**src/rtl/result_bcd_conv_pkg.sv**
```systemverilog
// Shared constants for the ALU result to BCD converter: digit counts,
// iteration count, digit width and the controller state encoding.
package result_bcd_conv_pkg;

  localparam int DIGITS  = 5;
  localparam int ITERS   = 17;
  localparam int DIGIT_W = 4;

  localparam logic [1:0] ST_IDLE  = 2'd0;
  localparam logic [1:0] ST_SHIFT = 2'd1;
  localparam logic [1:0] ST_DONE  = 2'd2;

endpackage

```
**src/rtl/result_bcd_conv_if.sv**
```systemverilog
// Request/result bundle between the ALU side and the BCD converter.
interface result_bcd_conv_if #(
  parameter int DIGITS = result_bcd_conv_pkg::DIGITS
);

  logic                  start;
  logic [7:0]            result_lo;
  logic [7:0]            result_hi;
  logic                  carry;
  logic                  overflow;
  logic                  busy;
  logic                  done;
  logic [4*DIGITS-1:0]   bcd;
  logic                  err;

  modport master (
    output start, result_lo, result_hi, carry, overflow,
    input  busy, done, bcd, err
  );

  modport slave (
    input  start, result_lo, result_hi, carry, overflow,
    output busy, done, bcd, err
  );

endinterface

```
**src/rtl/result_bcd_conv_add3.sv**
```systemverilog
// Double-dabble digit correction: a BCD digit of 5 or more gets +3 so the
// following left shift carries correctly into the next decimal digit.
module bcd_add3
  import result_bcd_conv_pkg::*;
(
  input  logic [DIGIT_W-1:0] digit,
  output logic [DIGIT_W-1:0] adjusted
);

  // Add 3 only when the digit would overflow past 9 after doubling
  always_comb begin
    adjusted = digit;
    if (digit >= 4'd5) begin
      adjusted = digit + 4'd3;
    end
  end

endmodule

```
**src/rtl/result_bcd_conv.sv**
```systemverilog
// Converts the combined ALU result {hi,lo} + carry*256 into packed BCD using
// one double-dabble iteration per clock; an overflowed result short-circuits
// straight to an error report.
module result_bcd_conv
  import result_bcd_conv_pkg::*;
#(
  parameter int DIGITS = result_bcd_conv_pkg::DIGITS,
  parameter int ITERS  = result_bcd_conv_pkg::ITERS
) (
  input  logic               clk,
  input  logic               reset,
  result_bcd_conv_if.slave   conv
);

  localparam int         WORK_W    = DIGIT_W * DIGITS;
  localparam logic [4:0] LAST_ITER = 5'(ITERS - 1);

  logic [1:0]              state;
  logic [ITERS-1:0]        value;
  logic [WORK_W-1:0]       work;
  logic [4:0]              count;
  logic [WORK_W-1:0]       bcd_q;
  logic                    err_q;

  logic [ITERS-1:0]        value_in;
  logic [WORK_W-1:0]       adj;
  logic [WORK_W+ITERS-1:0] shifted;
  logic [WORK_W-1:0]       work_next;
  logic [ITERS-1:0]        value_next;

  for (genvar g = 0; g < DIGITS; g++) begin : g_add3
    bcd_add3 u_add3 (
      .digit    (work[g*DIGIT_W +: DIGIT_W]),
      .adjusted (adj[g*DIGIT_W +: DIGIT_W])
    );
  end

  // Combined input value and the next double-dabble step of {work,value}
  always_comb begin
    value_in   = ITERS'({conv.result_hi, conv.result_lo}) + ITERS'({conv.carry, 8'h00});
    shifted    = {adj, value} << 1;
    work_next  = shifted[WORK_W+ITERS-1:ITERS];
    value_next = shifted[ITERS-1:0];
  end

  // Controller: accept in IDLE/DONE, iterate in SHIFT, report for one cycle in DONE
  always_ff @(posedge clk) begin
    if (reset) begin
      state <= ST_IDLE;
      value <= '0;
      work  <= '0;
      count <= '0;
      bcd_q <= '0;
      err_q <= 1'b0;
    end else begin
      case (state)
        ST_SHIFT: begin
          value <= value_next;
          work  <= work_next;
          count <= count + 5'd1;
          if (count == LAST_ITER) begin
            state <= ST_DONE;
            bcd_q <= work_next;
            err_q <= 1'b0;
          end
        end
        default: begin
          if (conv.start) begin
            if (conv.overflow) begin
              state <= ST_DONE;
              bcd_q <= '0;
              err_q <= 1'b1;
            end else begin
              state <= ST_SHIFT;
              value <= value_in;
              work  <= '0;
              count <= '0;
            end
          end else begin
            state <= ST_IDLE;
          end
        end
      endcase
    end
  end

  assign conv.busy = (state == ST_SHIFT);
  assign conv.done = (state == ST_DONE);
  assign conv.bcd  = bcd_q;
  assign conv.err  = err_q;

endmodule

```
**src/flat_wrapper.sv**
```systemverilog
// flat-port wrapper written by rule: the top's interface ports become plain ports
module result_bcd_conv_flat import result_bcd_conv_pkg::*;
#(
  parameter int DIGITS = result_bcd_conv_pkg::DIGITS,
  parameter int ITERS  = result_bcd_conv_pkg::ITERS
)
  (clk, reset, conv_start, conv_result_lo, conv_result_hi, conv_carry, conv_overflow, conv_busy, conv_done, conv_bcd, conv_err);
  result_bcd_conv_if #(.DIGITS(DIGITS)) conv_i ();
  input  logic clk;
  input  logic reset;
  input wire logic [$bits(conv_i.start)-1:0] conv_start;
  input wire logic [$bits(conv_i.result_lo)-1:0] conv_result_lo;
  input wire logic [$bits(conv_i.result_hi)-1:0] conv_result_hi;
  input wire logic [$bits(conv_i.carry)-1:0] conv_carry;
  input wire logic [$bits(conv_i.overflow)-1:0] conv_overflow;
  output wire logic [$bits(conv_i.busy)-1:0] conv_busy;
  output wire logic [$bits(conv_i.done)-1:0] conv_done;
  output wire logic [$bits(conv_i.bcd)-1:0] conv_bcd;
  output wire logic [$bits(conv_i.err)-1:0] conv_err;
  assign conv_i.start = conv_start;
  assign conv_i.result_lo = conv_result_lo;
  assign conv_i.result_hi = conv_result_hi;
  assign conv_i.carry = conv_carry;
  assign conv_i.overflow = conv_overflow;
  assign conv_busy = conv_i.busy;
  assign conv_done = conv_i.done;
  assign conv_bcd = conv_i.bcd;
  assign conv_err = conv_i.err;
  result_bcd_conv #(.DIGITS(DIGITS), .ITERS(ITERS)) u_core (.clk(clk), .reset(reset), .conv(conv_i));
endmodule
```
**config.mk**
```make
export PLATFORM = ihp-sg13g2
export DESIGN_NAME = result_bcd_conv_flat
export DESIGN_NICKNAME = d
export VERILOG_FILES = /design/src/rtl/result_bcd_conv_pkg.sv /design/src/rtl/result_bcd_conv_if.sv /design/src/rtl/result_bcd_conv_add3.sv /design/src/rtl/result_bcd_conv.sv /design/src/flat_wrapper.sv
export SDC_FILE = /design/constraint.sdc
export NUM_CORES = 1
export LEC_CHECK = 0
export ABC_AREA = 1
export BUFFER_PORTS_ARGS = -buffer_cell sg13g2_buf_2
export CAP_MARGIN = 0
export CORE_AREA = 18 18 116 119
export CTS_BUF_LIST = sg13g2_buf_4 sg13g2_buf_8 sg13g2_buf_16
export DETAILED_ROUTE_END_ITERATION = 8
export DIE_AREA = 0 0 134 137
export HOLD_SLACK_MARGIN = 0.06
export PLACE_DENSITY = 0.86
export SETUP_SLACK_MARGIN = 0.2
export SLEW_MARGIN = 20
export SYNTH_ARGS = -nofsm -noshare
export SYNTH_HDL_FRONTEND = slang
export SYNTH_SLANG_ARGS = --single-unit
```
**constraint.sdc**
```tcl
create_clock -name clk -period 2.63 [get_ports clk]
set_input_delay 0.1315 -clock clk [delete_from_list [all_inputs] [get_ports clk]]
set_output_delay 0.1315 -clock clk [all_outputs]
set_load 0.1 [all_outputs]
```
# Yosys cells after proc, flatten, opt, wreduce, memory -nomap -nowiden
# Index checks and enable logic that the tools add are counted.
# W data, S select, Z words.
# op_classes
muxes,26
multipliers,0
n_eq_ne,5
n_lt_le_gt_ge,5
div,0
bitwise_logic,1
shift,0
n_addsub,7
reduce_logical,6
# ops
op,n
$mux W20,7
$mux W17,3
$ge A4 B3 Y1 const B,5
$add A16 B9 Y17,1
$add A4 B2 Y4 const B,4
$mux W4,4
$mux W5,3
$mux W2,4
$add A5 B1 Y5 const B,1
$eq A5 B5 Y1 const B,1
$mux W1,4
$ne A2 B1 Y1 const B,2
$reduce_and A2 Y1,2
$reduce_bool A2 Y1,2
$add A3 B2 Y3 const B,1
$mux W3,1
$reduce_and A3 Y1,1
$eq A2 B1 Y1 const B,1
$eq A2 B2 Y1 const B,1
$reduce_or A2 Y1,1
$not A1 Y1,1
# totals
latch_bits,0
mem_bits_rw,0
reg_bits,65
mem_bits_ro,0
memories,0

# Longest topological paths before layout
# Gate-level depths: netlist of the first run.
# logic_depth
ltp_word,4
mapped_depth,10

# Hierarchy
# From an unflattened synthesis of the first run, not the netlist that was laid out.
# hier_totals
hier_cells,388
hier_area_um2,5996.0
# modules_own_cells
mod,instances,area_each_um2,cells_each
result_bcd_conv,1,5324.7,318
bcd_add3,5,134.3,14

# Worst setup path before layout of the first run
# No wires, ideal clock.
# synth_path
kind,reg-to-reg
start,register u_core.state[1]
end,register u_core.work[10]
setup_time_ns,0.126
stages_incl_launch_ff,8
path_slack_ns,1.424
synth_period_minus_slack_ns,1.206
t_required_ns,2.504
arrival_ns,1.080
n_path_buf,2
path_cell_list,dfrbpq_1 > inv_1 > nand2_2 > inv_2 > buf_2 > buf_1 > nand2_1 > a21oi_1
# synth_between
elab_chain_cells,3
# synth_rtl
item,line_no,text
start: declaration,result_bcd_conv.sv:18,logic [1:0] state;
start signal: assignment,result_bcd_conv.sv:49,state <= ST_IDLE;
start signal: assignment,result_bcd_conv.sv:62,state <= ST_DONE;
start signal: assignment,result_bcd_conv.sv:70,state <= ST_DONE;
$eq A2 B1 Y1 (*),--,
net conv_busy,flat_wrapper.sv:16,output wire logic [$bits(conv_i.busy)-1:0] conv_busy;
$ne A2 B1 Y1 (no line) or $reduce_bool A2 Y1 (tied branches),--,
$reduce_and A2 Y1 (no line),--,
end signal: assignment,result_bcd_conv.sv:59,work <= work_next;
end: declaration,result_bcd_conv.sv:20,logic [WORK_W-1:0] work;
# The timed path passes the listed nets; every way through them passes the cells marked *.
# A chain may end at the register's enable or synchronous reset.

# Worst setup path in the final report of the first run
# layout_path
start,register u_core.state[1]
end,register u_core.value[10]
# layout_between
elab_chain_cells,3
# layout_rtl
item,line_no,text
$eq A2 B1 Y1 (*),result_bcd_conv.sv:56,case (state)
$ne A2 B1 Y1 (no line) or $reduce_bool A2 Y1 (tied branches),--,
$reduce_and A2 Y1 (no line),--,
end signal: assignment,result_bcd_conv.sv:58,value <= value_next;
end signal: assignment,result_bcd_conv.sv:75,value <= value_in;
end: declaration,result_bcd_conv.sv:19,logic [ITERS-1:0] value;
# Every way passes the cells marked *; elsewhere a longest branch is shown, timed or not.

==> results of run 1 <==
cell families (layout without fill, tap and decap cells):
logic type / Yosys count / count (layout)
AND/OR/NAND/NOR: 145 / 145
AO/OA/AOI/OAI: 103 / 103
flip-flops: 65 / 65
buffers and inverters: 56 / 170
XOR/XNOR: 5 / 5
other: 1 / 65
area by class of cell:
class,count,area (um2),area share
Multi-Input combinational cell,253,2232,0.2795
Tie cell,65,471.7,0.05908
Sequential cell,65,3184,0.3988
Inverter,37,210.5,0.02636
Clock buffer,17,740.3,0.09271
Timing Repair Buffer,101,1065,0.1334
Clock inverter,15,81.65,0.01022
per-layer routing:
layer | global-route usage | share of wire | up-vias
Metal4 | 0.003990 | 0.059 | 3
Metal3 | 0.1232 | 0.37 | 112
Metal5 | 0 | 0.0014 | -
Metal2 | 0.2608 | 0.57 | 1363
Metal1 | - | - | 1587
through the flow:
| step | power, uW | util | std cells |
|---|---|---|---|
| floorplan | 1528 | - | 439 |
| global placement | 1571 | 0.7003 | 493 |
| detailed placement | 1575 | 0.7003 | 493 |
| CTS | 2905 | 0.8338 | 553 |
| global route | 2982 | 0.8338 | 553 |
| finish | 2892 | 0.8338 | 553 |
worst max path at each step:
stage,start,endpoint,slack (ns),cells after the start
final,u_core.state[1],u_core.value[10],0.83,12
after global routing,u_core.state[1],u_core.value[11],0.69,12
after CTS,u_core.state[1],u_core.value[11],0.91,12
after detailed placement,u_core.count[0],u_core.conv.bcd[7],1.18,9
after global placement,u_core.count[0],u_core.conv.bcd[3],1.25,9
after floorplan,u_core.state[1],u_core.work[10],1.42,7
Yosys cell counts:
cell,count,share of area
nand2_1,79,0.099
nand2_2,2,0.0038
and3_1,1,0.0022
nor3_2,1,0.0028
buf_1,12,0.015
nor4_2,1,0.0038
buf_4,1,0.0025
buf_8,1,0.0041
inv_1,34,0.032
or2_1,1,0.0016
nor4_1,3,0.0056
a221oi_1,1,0.0025
nor2_1,20,0.025
inv_2,2,0.0025
nand3_1,18,0.028
nand2b_1,6,0.0094
nor2b_2,2,0.0044
dfrbpq_1,65,0.55
nand3b_1,4,0.0088
tiehi,1,0.0013
o21ai_1,18,0.028
nor2_2,1,0.0019
buf_2,5,0.0078
inv_4,1,0.0019
a21oi_1,69,0.11
a22oi_1,15,0.028
xnor2_1,5,0.013
nor3_1,6,0.0094
repair_timing:
action,CTS,global route
hold buffers,28,0
resized for setup,0,0
setup buffers,0,0
endpoints found under the hold margin,24,0
setup endpoints to repair,0,0
registers in the layout (all words and copies together) (netlist names):
| name | flops |
|---|---|
| u_core.conv.bcd | 20 |
| u_core.count | 5 |
| u_core.value | 17 |
| u_core.work | 20 |
| u_core.conv.err | 1 |
| u_core.state | 2 |
power by group:
| part | switching (uW) | internal, uW | total [uW] |
|---|---|---|---|
| logic | 143 | 64.1 | 207 |
| clock network | 356 | 944 | 1300 |
| registers | 10.1 | 1370 | 1390 |
| total | 509 | 2380 | 2890 |
critical path: cells and delay by family (launching register included):
family          cells  cell delay (ns)
flops               1             0.17
buf+inv             7             1.11
compound gates      2             0.12
simple gates        3             0.27
==> results.cfg, run 1 <==
[die]
top_level_ports = 44
die_x_um = 134
core_area_um2 = 9576
rows = 26
initial_core_util = 0.6061
fp.dieH_um = 137
tap_cells = 0
die_area_um2 = 18360

[placement]
dp_hpwl_um = 7959
place_ws_ns = 1.183
gp_congestion = 0.5143
placed_cell_area_um2 = 6706
portBuffers = 43

[yosys]
synth_area_per_cell_um2 = 15.48
yosysWarnings = 1
synthDistinctLibCells = 28
synth_mux_area_frac = 0
yosys.area_share.simple = 0.2054
synthesis.area_um2 = 5804
synth-seq-cells = 65
synth_xor_xnor_area_share = 0.01251
synth_compound_area_frac = 0.1665
synth_comb_area_leader = simple AND/OR/NAND/NOR gates
syn_inst = 375
synth.yosys.seq_area_share = 0.5487

[critical_path]
critPathSlowestCell = dlygate4sd3_1
critPathLaunchType = flop
endpoint_kind = flop
crit_chain = inv_1, nand2_2, inv_2, buf_1, nor2_2, buf_1, buf_1, inv_2, nor2_1, o21ai_1, dlygate4sd3_1, a21oi_1
r2r-start = u_core.state[1]
worstPathRequired_ns = 2.96
max_stage_delay_ns = 0.38
path_class = flop to flop
r2r_slack_ns = 0.83
r2r-end = u_core.value[10]
cp_common_cell = buf_1
critPathMaxFanout = 8
arrival_ns = 2.13
rr_worst_depth = 12

[route]
drc = 0
viasPerCell = 5.542
dr_wl_metal4_um = 695
drtPass1Iterations = 4
wl_metal2_um = 6668
wl_um = 11770
drtAntennaViolNets = 0
wl_metal3_um = 4388
vias = 3065
drtIter0Drc = 204
routedWlPerCell_um = 21.28

[worst_hold_path]
hold_class = input pin to flop
hold-path-cell-count = 6
min_to = u_core.value[9]
worstHoldStart = conv_carry

[power]
ir_drop_v = 0.005385
power_density_nw_per_um2 = 362.2
leakage_uw = 0.1575

[final_layout]
fin_area_um2 = 7985
mostFrequentLayoutCell = nand2_1
antennaDiodeCount = 0
fill_cells = 364
syn2layout_area_growth_pct = 37.57
nets = 561
drive_gt1_frac = 0.1266
mostFrequentLayoutCells = nand2_1 (79), a21oi_1 (69), dfrbpq_1 (65), tiehi (65), inv_1 (49)

[timing]
holdWs_ns = 0.1885
fmax_ghz = 0.5551
slew_headroom = 0.8702
tns_ns = 0
worst_slack_ns = 0.8286
tightest_slew_ns = 0.3256
rsz0062_at_grt = no
hold_violations = 0
drv_fanout = 1
final_max_slew_viol_count = 0
finClkSkew_ns = 0.006470
finalCriticalPeriod_ns = 1.801
setup_viol = 0
fin_crit_sh = 0.6849

[clock_tree]
cts.reportedPaths.clkPinSlew_ns = 0.03
cts.sinks = 65
root_buffer = buf_4
cts_tree = built
clk_latency_ns = 0.45
clockBufferDepth = 2
cts_buffers = 17
htreeDepth = 4

[grt]
grt_pass1_vias = 3089
grt_pass1_wl_um = 19200
grt-ovfl-total = 0
grt_max_degree = 17
grt_antenna_before_repair = 0
grt_use_total = 0.09316

[run_status]
violations = max-fanout violations
outcome = finished with violations

[run]
drv_cap = 0
Note: power is estimated with default switching activity, not from simulation.
==> run 2, diff against run 1 <==
- ABC_AREA: 1 -> 0
- CORE_AREA: 18 18 116 119 -> 18 18 128 131
- DIE_AREA: 0 0 134 137 -> 0 0 146 149
- PLACE_DENSITY: 0.86 -> 0.78
- clock period: 2.63 -> 1.4 ns (I/O delays scaled with it)
==> results.cfg, run 2 <==
[timing]
tns_ns = 0
drv_fanout = 1
finalCriticalPeriod_ns = 1.162
hold_violations = 0
slew_headroom = 0.8702
fin_crit_sh = 0.8303
holdWs_ns = 0.1626
finClkSkew_ns = 0.007416
rsz0062_at_grt = no
final_max_slew_viol_count = 0
setup_viol = 0
fmax_ghz = 0.8602
tightest_slew_ns = 0.3253

[clock_tree]
htreeDepth = 4
root_buffer = buf_4
cts.sinks = 65
clk_latency_ns = 0.46
cts_buffers = 17
cts_tree = built
cts.reportedPaths.clkPinSlew_ns = 0.03
clockBufferDepth = 2

[route]
drc = 0
dr_wl_metal4_um = 748
drtAntennaViolNets = 0
vias = 3369
viasPerCell = 5.849
drtIter0Drc = 322
wl_metal2_um = 7610
wl_metal3_um = 5122
routedWlPerCell_um = 23.40
drtPass1Iterations = 4
wl_um = 13480

[critical_path]
r2r-start = u_core.state[1]
arrival_ns = 1.50
crit_start = conv_result_hi[2]
endpoint_kind = flop
path_class = input pin to flop
critPathLaunchType = input pin
worstPathRequired_ns = 1.73
critPathMaxFanout = 3

[die]
die_x_um = 146
rows = 29
die_area_um2 = 21750
initial_core_util = 0.5242
tap_cells = 0
top_level_ports = 44
fp.dieH_um = 149
core_area_um2 = 12000

[yosys]
synthDistinctLibCells = 32
yosysMostFrequentCell = dfrbpq_1
yosys.area.top_type = dfrbpq_1
synth.yosys.seq_area_share = 0.5064
synth_commonest_cells = dfrbpq_1 (65), nor2_1 (52), o21ai_1 (37)
yosys-top-cells-area = dfrbpq_1 (51%), nor2_1 (6.0%), o21ai_1 (5.3%)
synth_area_per_cell_um2 = 16.25
syn_inst = 387
synth-seq-cells = 65
synth_top_flop_cell = dfrbpq_1
synthesis.area_um2 = 6289
synth.top_cell.area_share = 0.5064
yosysWarnings = 1

[placement]
gp_congestion = 0.4801
dp_hpwl_um = 9110
portBuffers = 43

[worst_hold_path]
hold_class = input pin to flop
worstHoldStart = conv_result_lo[0]

[run_status]
outcome = finished with violations
violations = max-fanout violations

[power]
leakage_uw = 0.2771
ir_drop_v = 0.008983
power_density_nw_per_um2 = 621.9

[final_layout]
drive_gt1_frac = 0.1493
fill_cells = 523
nets = 584
antennaDiodeCount = 0
syn2layout_area_growth_pct = 37.16
mostFrequentLayoutCells = dfrbpq_1 (65), tiehi (65), buf_2 (53)

[grt]
grt_pass1_wl_um = 21480
grt_antenna_before_repair = 0
grt_pass1_vias = 3398
grt-ovfl-total = 0
grt_use_total = 0.08827
grt_max_degree = 17

[run]
drv_cap = 0
[run 2: path summary, 6_finish.rpt]
check	end	slack [ns]	depth (start not counted)
setup / recovery	u_core.value[13]	0.24	7
hold reg to reg	u_core.conv.bcd[6]	0.29	2
setup reg to reg	u_core.conv.bcd[7]	0.27	8
hold / removal	u_core.value[0]	0.16	4
[run 2: cells by family (layout without fill, tap and decap cells)]
family	after synthesis	after routing	synth area share
flops	65	65	0.5064
simple gates	171	171	0.2406
buf+inv	36	161	0.04645
other cells	1	65	0.001154
xor+xnor	9	9	0.02077
compound gates	90	90	0.1413
mux	15	15	0.04328
[run 2: final cells by class]
class                      count  area (um2)  share of cell area
clock buffer                  17       740.3             0.08582
clock inverter                15       81.65            0.009466
inverter                      14       81.65            0.009466
multi-input combinational    285        2829              0.3279
sequential                    65        3184              0.3692
tie                           65       471.7             0.05469
timing repair buffer         115        1237              0.1435
[run 2: critical path: stages]
cell and delay [ns]:
dlygate4sd3_1 0.36, buf_2 0.10, and4_1 0.20, nand4_1 0.21, a21oi_1 0.11, dlygate4sd3_1 0.39
o21ai_1 0.07
[run 2: timing repair]
item                                    in CTS  in global routing
resized for setup                            8                 17
setup buffers                                1                  7
endpoints found under the setup margin       5                 32
hold endpoints to repair                    33                  0
gates cloned                                 0                  0
hold buffers                                26                  0
pin swaps                                    0                  3
[run 2: metal layers]
layer,vias to the layer above,share of wire,GRT usage
Metal1,1726,-,-
Metal2,1501,0.56,0.2507
Metal3,142,0.38,0.1188
Metal4,0,0.055,0.002847
Metal5,-,0,0
[run 2: power breakdown]
| part | internal (uW) | switching, uW | total, uW |
|---|---|---|---|
| Clock | 1770 | 689 | 2460 |
| Combinational | 138 | 185 | 324 |
| Sequential | 2560 | 16.0 | 2580 |
| Total | 4470 | 890 | 5360 |
[run 2: through the flow]
stage / cells / setup slack [ns] / utilization / total power (uW) / instance area [um2]
2_1_floorplan: 451 / 0.3676 / - / 2770 / 6753
3_3_place_gp: 511 / 0.2564 / 0.6021 / 2836 / 7223
3_5_place_dp: 511 / 0.2040 / 0.6021 / 2843 / 7223
4_1_cts: 570 / 0.1816 / 0.7099 / 5363 / 8517
5_1_grt: 576 / 0.2008 / 0.7190 / 5512 / 8626
6_report: 576 / 0.2375 / 0.7190 / 5364 / 8626
==> run 3, diff against run 2 <==
- CORE_AREA: 18 18 128 131 -> 18 18 124 127
- DIE_AREA: 0 0 146 149 -> 0 0 142 145
- PLACE_DENSITY: 0.78 -> 0.8
- clock period: 1.4 -> 1.1 ns (I/O delays scaled with it)
==> results.cfg, run 3 (synthesized netlist as in run 2, its figures left out) <==
[run_status]
outcome = finished with violations
violations = max-fanout violations, negative setup slack

[worst_hold_path]
worstHoldStart = conv_overflow
hold_class = input pin to flop

[critical_path]
crit_start = u_core.state[1]
cp_common_cell = buf_8
endpoint_kind = flop
crit_chain = nand2b_2, inv_4, buf_8, buf_16, nor2_2, buf_8, buf_2, a221oi_1, nor2_1
critPathSlowestCell = a221oi_1
path_class = flop to flop
arrival_ns = 1.58
max_stage_delay_ns = 0.22
critPathMaxFanout = 6
worstPathRequired_ns = 1.44
critPathLaunchType = flop
r2r-start = u_core.state[1]

[placement]
portBuffers = 43
gp_congestion = 0.4548
place_ws_ns = 0.06444
dp_hpwl_um = 9284

[grt]
grt-ovfl-total = 0
grt_max_degree = 17
grt_antenna_before_repair = 0
grt_pass1_wl_um = 26870
grt_pass1_vias = 3639
grt_use_total = 0.1190

[clock_tree]
root_buffer = buf_4
htreeDepth = 4
clockBufferDepth = 2
clk_latency_ns = 0.47
cts_buffers = 17
cts.reportedPaths.clkPinSlew_ns = 0.04
cts_tree = built
cts.sinks = 65

[die]
tap_cells = 0
initial_core_util = 0.5627
top_level_ports = 44
die_x_um = 142
fp.dieH_um = 145
die_area_um2 = 20590
core_area_um2 = 11180
rows = 28

[final_layout]
mostFrequentLayoutCell = tiehi
drive_gt1_frac = 0.2496
seq_area_um2 = 3211
multi_input_area_um2 = 2959
antennaDiodeCount = 0
syn2layout_area_growth_pct = 54.99
nets = 601
fill_cells = 239
mostFrequentLayoutCells = tiehi (65), dfrbpq_1 (50), nor2_1 (46)

[timing]
finClkSkew_ns = 0.01256
hold_violations = 0
setup_viol = 39
final_max_slew_viol_count = 0
finalCriticalPeriod_ns = 1.239
fin_crit_sh = 1.127
tightest_slew_ns = 0.3338
rsz0062_at_grt = yes
drv_fanout = 1
tns_ns = -1.700
slew_headroom = 0.8669
fmax_ghz = 0.8068
worst_slack_ns = -0.1394

[power]
power_density_nw_per_um2 = 739.2
leakage_uw = 0.2196
power.total_uw = 7205
ir_drop_v = 0.01242

[route]
vias = 4386
wl_metal2_um = 10400
drtAntennaViolNets = 0
routedWlPerCell_um = 38.51
drtIter0Drc = 666
dr_wl_metal4_um = 3842
top_layer_used = Metal5
wl_um = 22840
drtPass1Iterations = 5
drc = 0
viasPerCell = 7.396
wl_metal3_um = 8443

[run]
drv_cap = 0
run 3: per-layer routing:
metal / vias up / global-route usage
Metal1: 1767 / -
Metal2: 2104 / 0.3234
Metal3: 500 / 0.1538
Metal4: 15 / 0.01867
Metal5: - / 0
run 3: critical path: cells and delay by family, from the launching register on:
| kind | cells | cell delay, ns |
|---|---|---|
| flops | 1 | 0.19 |
| simple gates | 3 | 0.30 |
| compound gates | 1 | 0.22 |
| buf+inv | 5 | 0.40 |
run 3: area by class of cell:
class | instances | area share
sequential | 65 | 0.3295
timing repair buffer | 132 | 0.2258
clock inverter | 15 | 0.008377
multi-input combinational | 285 | 0.3036
tie | 65 | 0.04840
inverter | 14 | 0.008377
clock buffer | 17 | 0.07595
run 3: path summary, 6_finish.rpt:
| check | endpoint | slack, ns | depth (start not counted) |
|---|---|---|---|
| setup / recovery | u_core.work[1] | -0.14 | 9 |
| hold / removal | u_core.value[12] | 0.1 | 6 |
| setup reg to reg | u_core.work[1] | -0.14 | 9 |
| hold reg to reg | u_core.value[13] | 0.30 | 2 |
run 3: timing repair:
item / CTS / global route
gates resized for setup: 80 / 76
endpoints found under the setup margin: 84 / 87
endpoints found under the hold margin: 40 / 2
setup buffers: 12 / 8
hold buffers: 23 / 3
pin swaps: 14 / 40
run 3: where the power goes:
part           total [uW]  internal, uW  switching [uW]
Clock                3290          2270            1030
Combinational         628           302             326
Sequential           3290          3260            26.4
run 3: stage by stage:
stage	instance area [um2]	utilization	cells	hold WS (ns)
final	9747	0.8721	593	0.09622
after floorplan	6822	-	451	0.1573
after global routing	9747	0.8721	593	0.1117
after detailed placement	7317	0.6547	516	0.2268
after global placement	7317	0.6547	516	0.2229
after CTS	9123	0.8162	583	0.06438
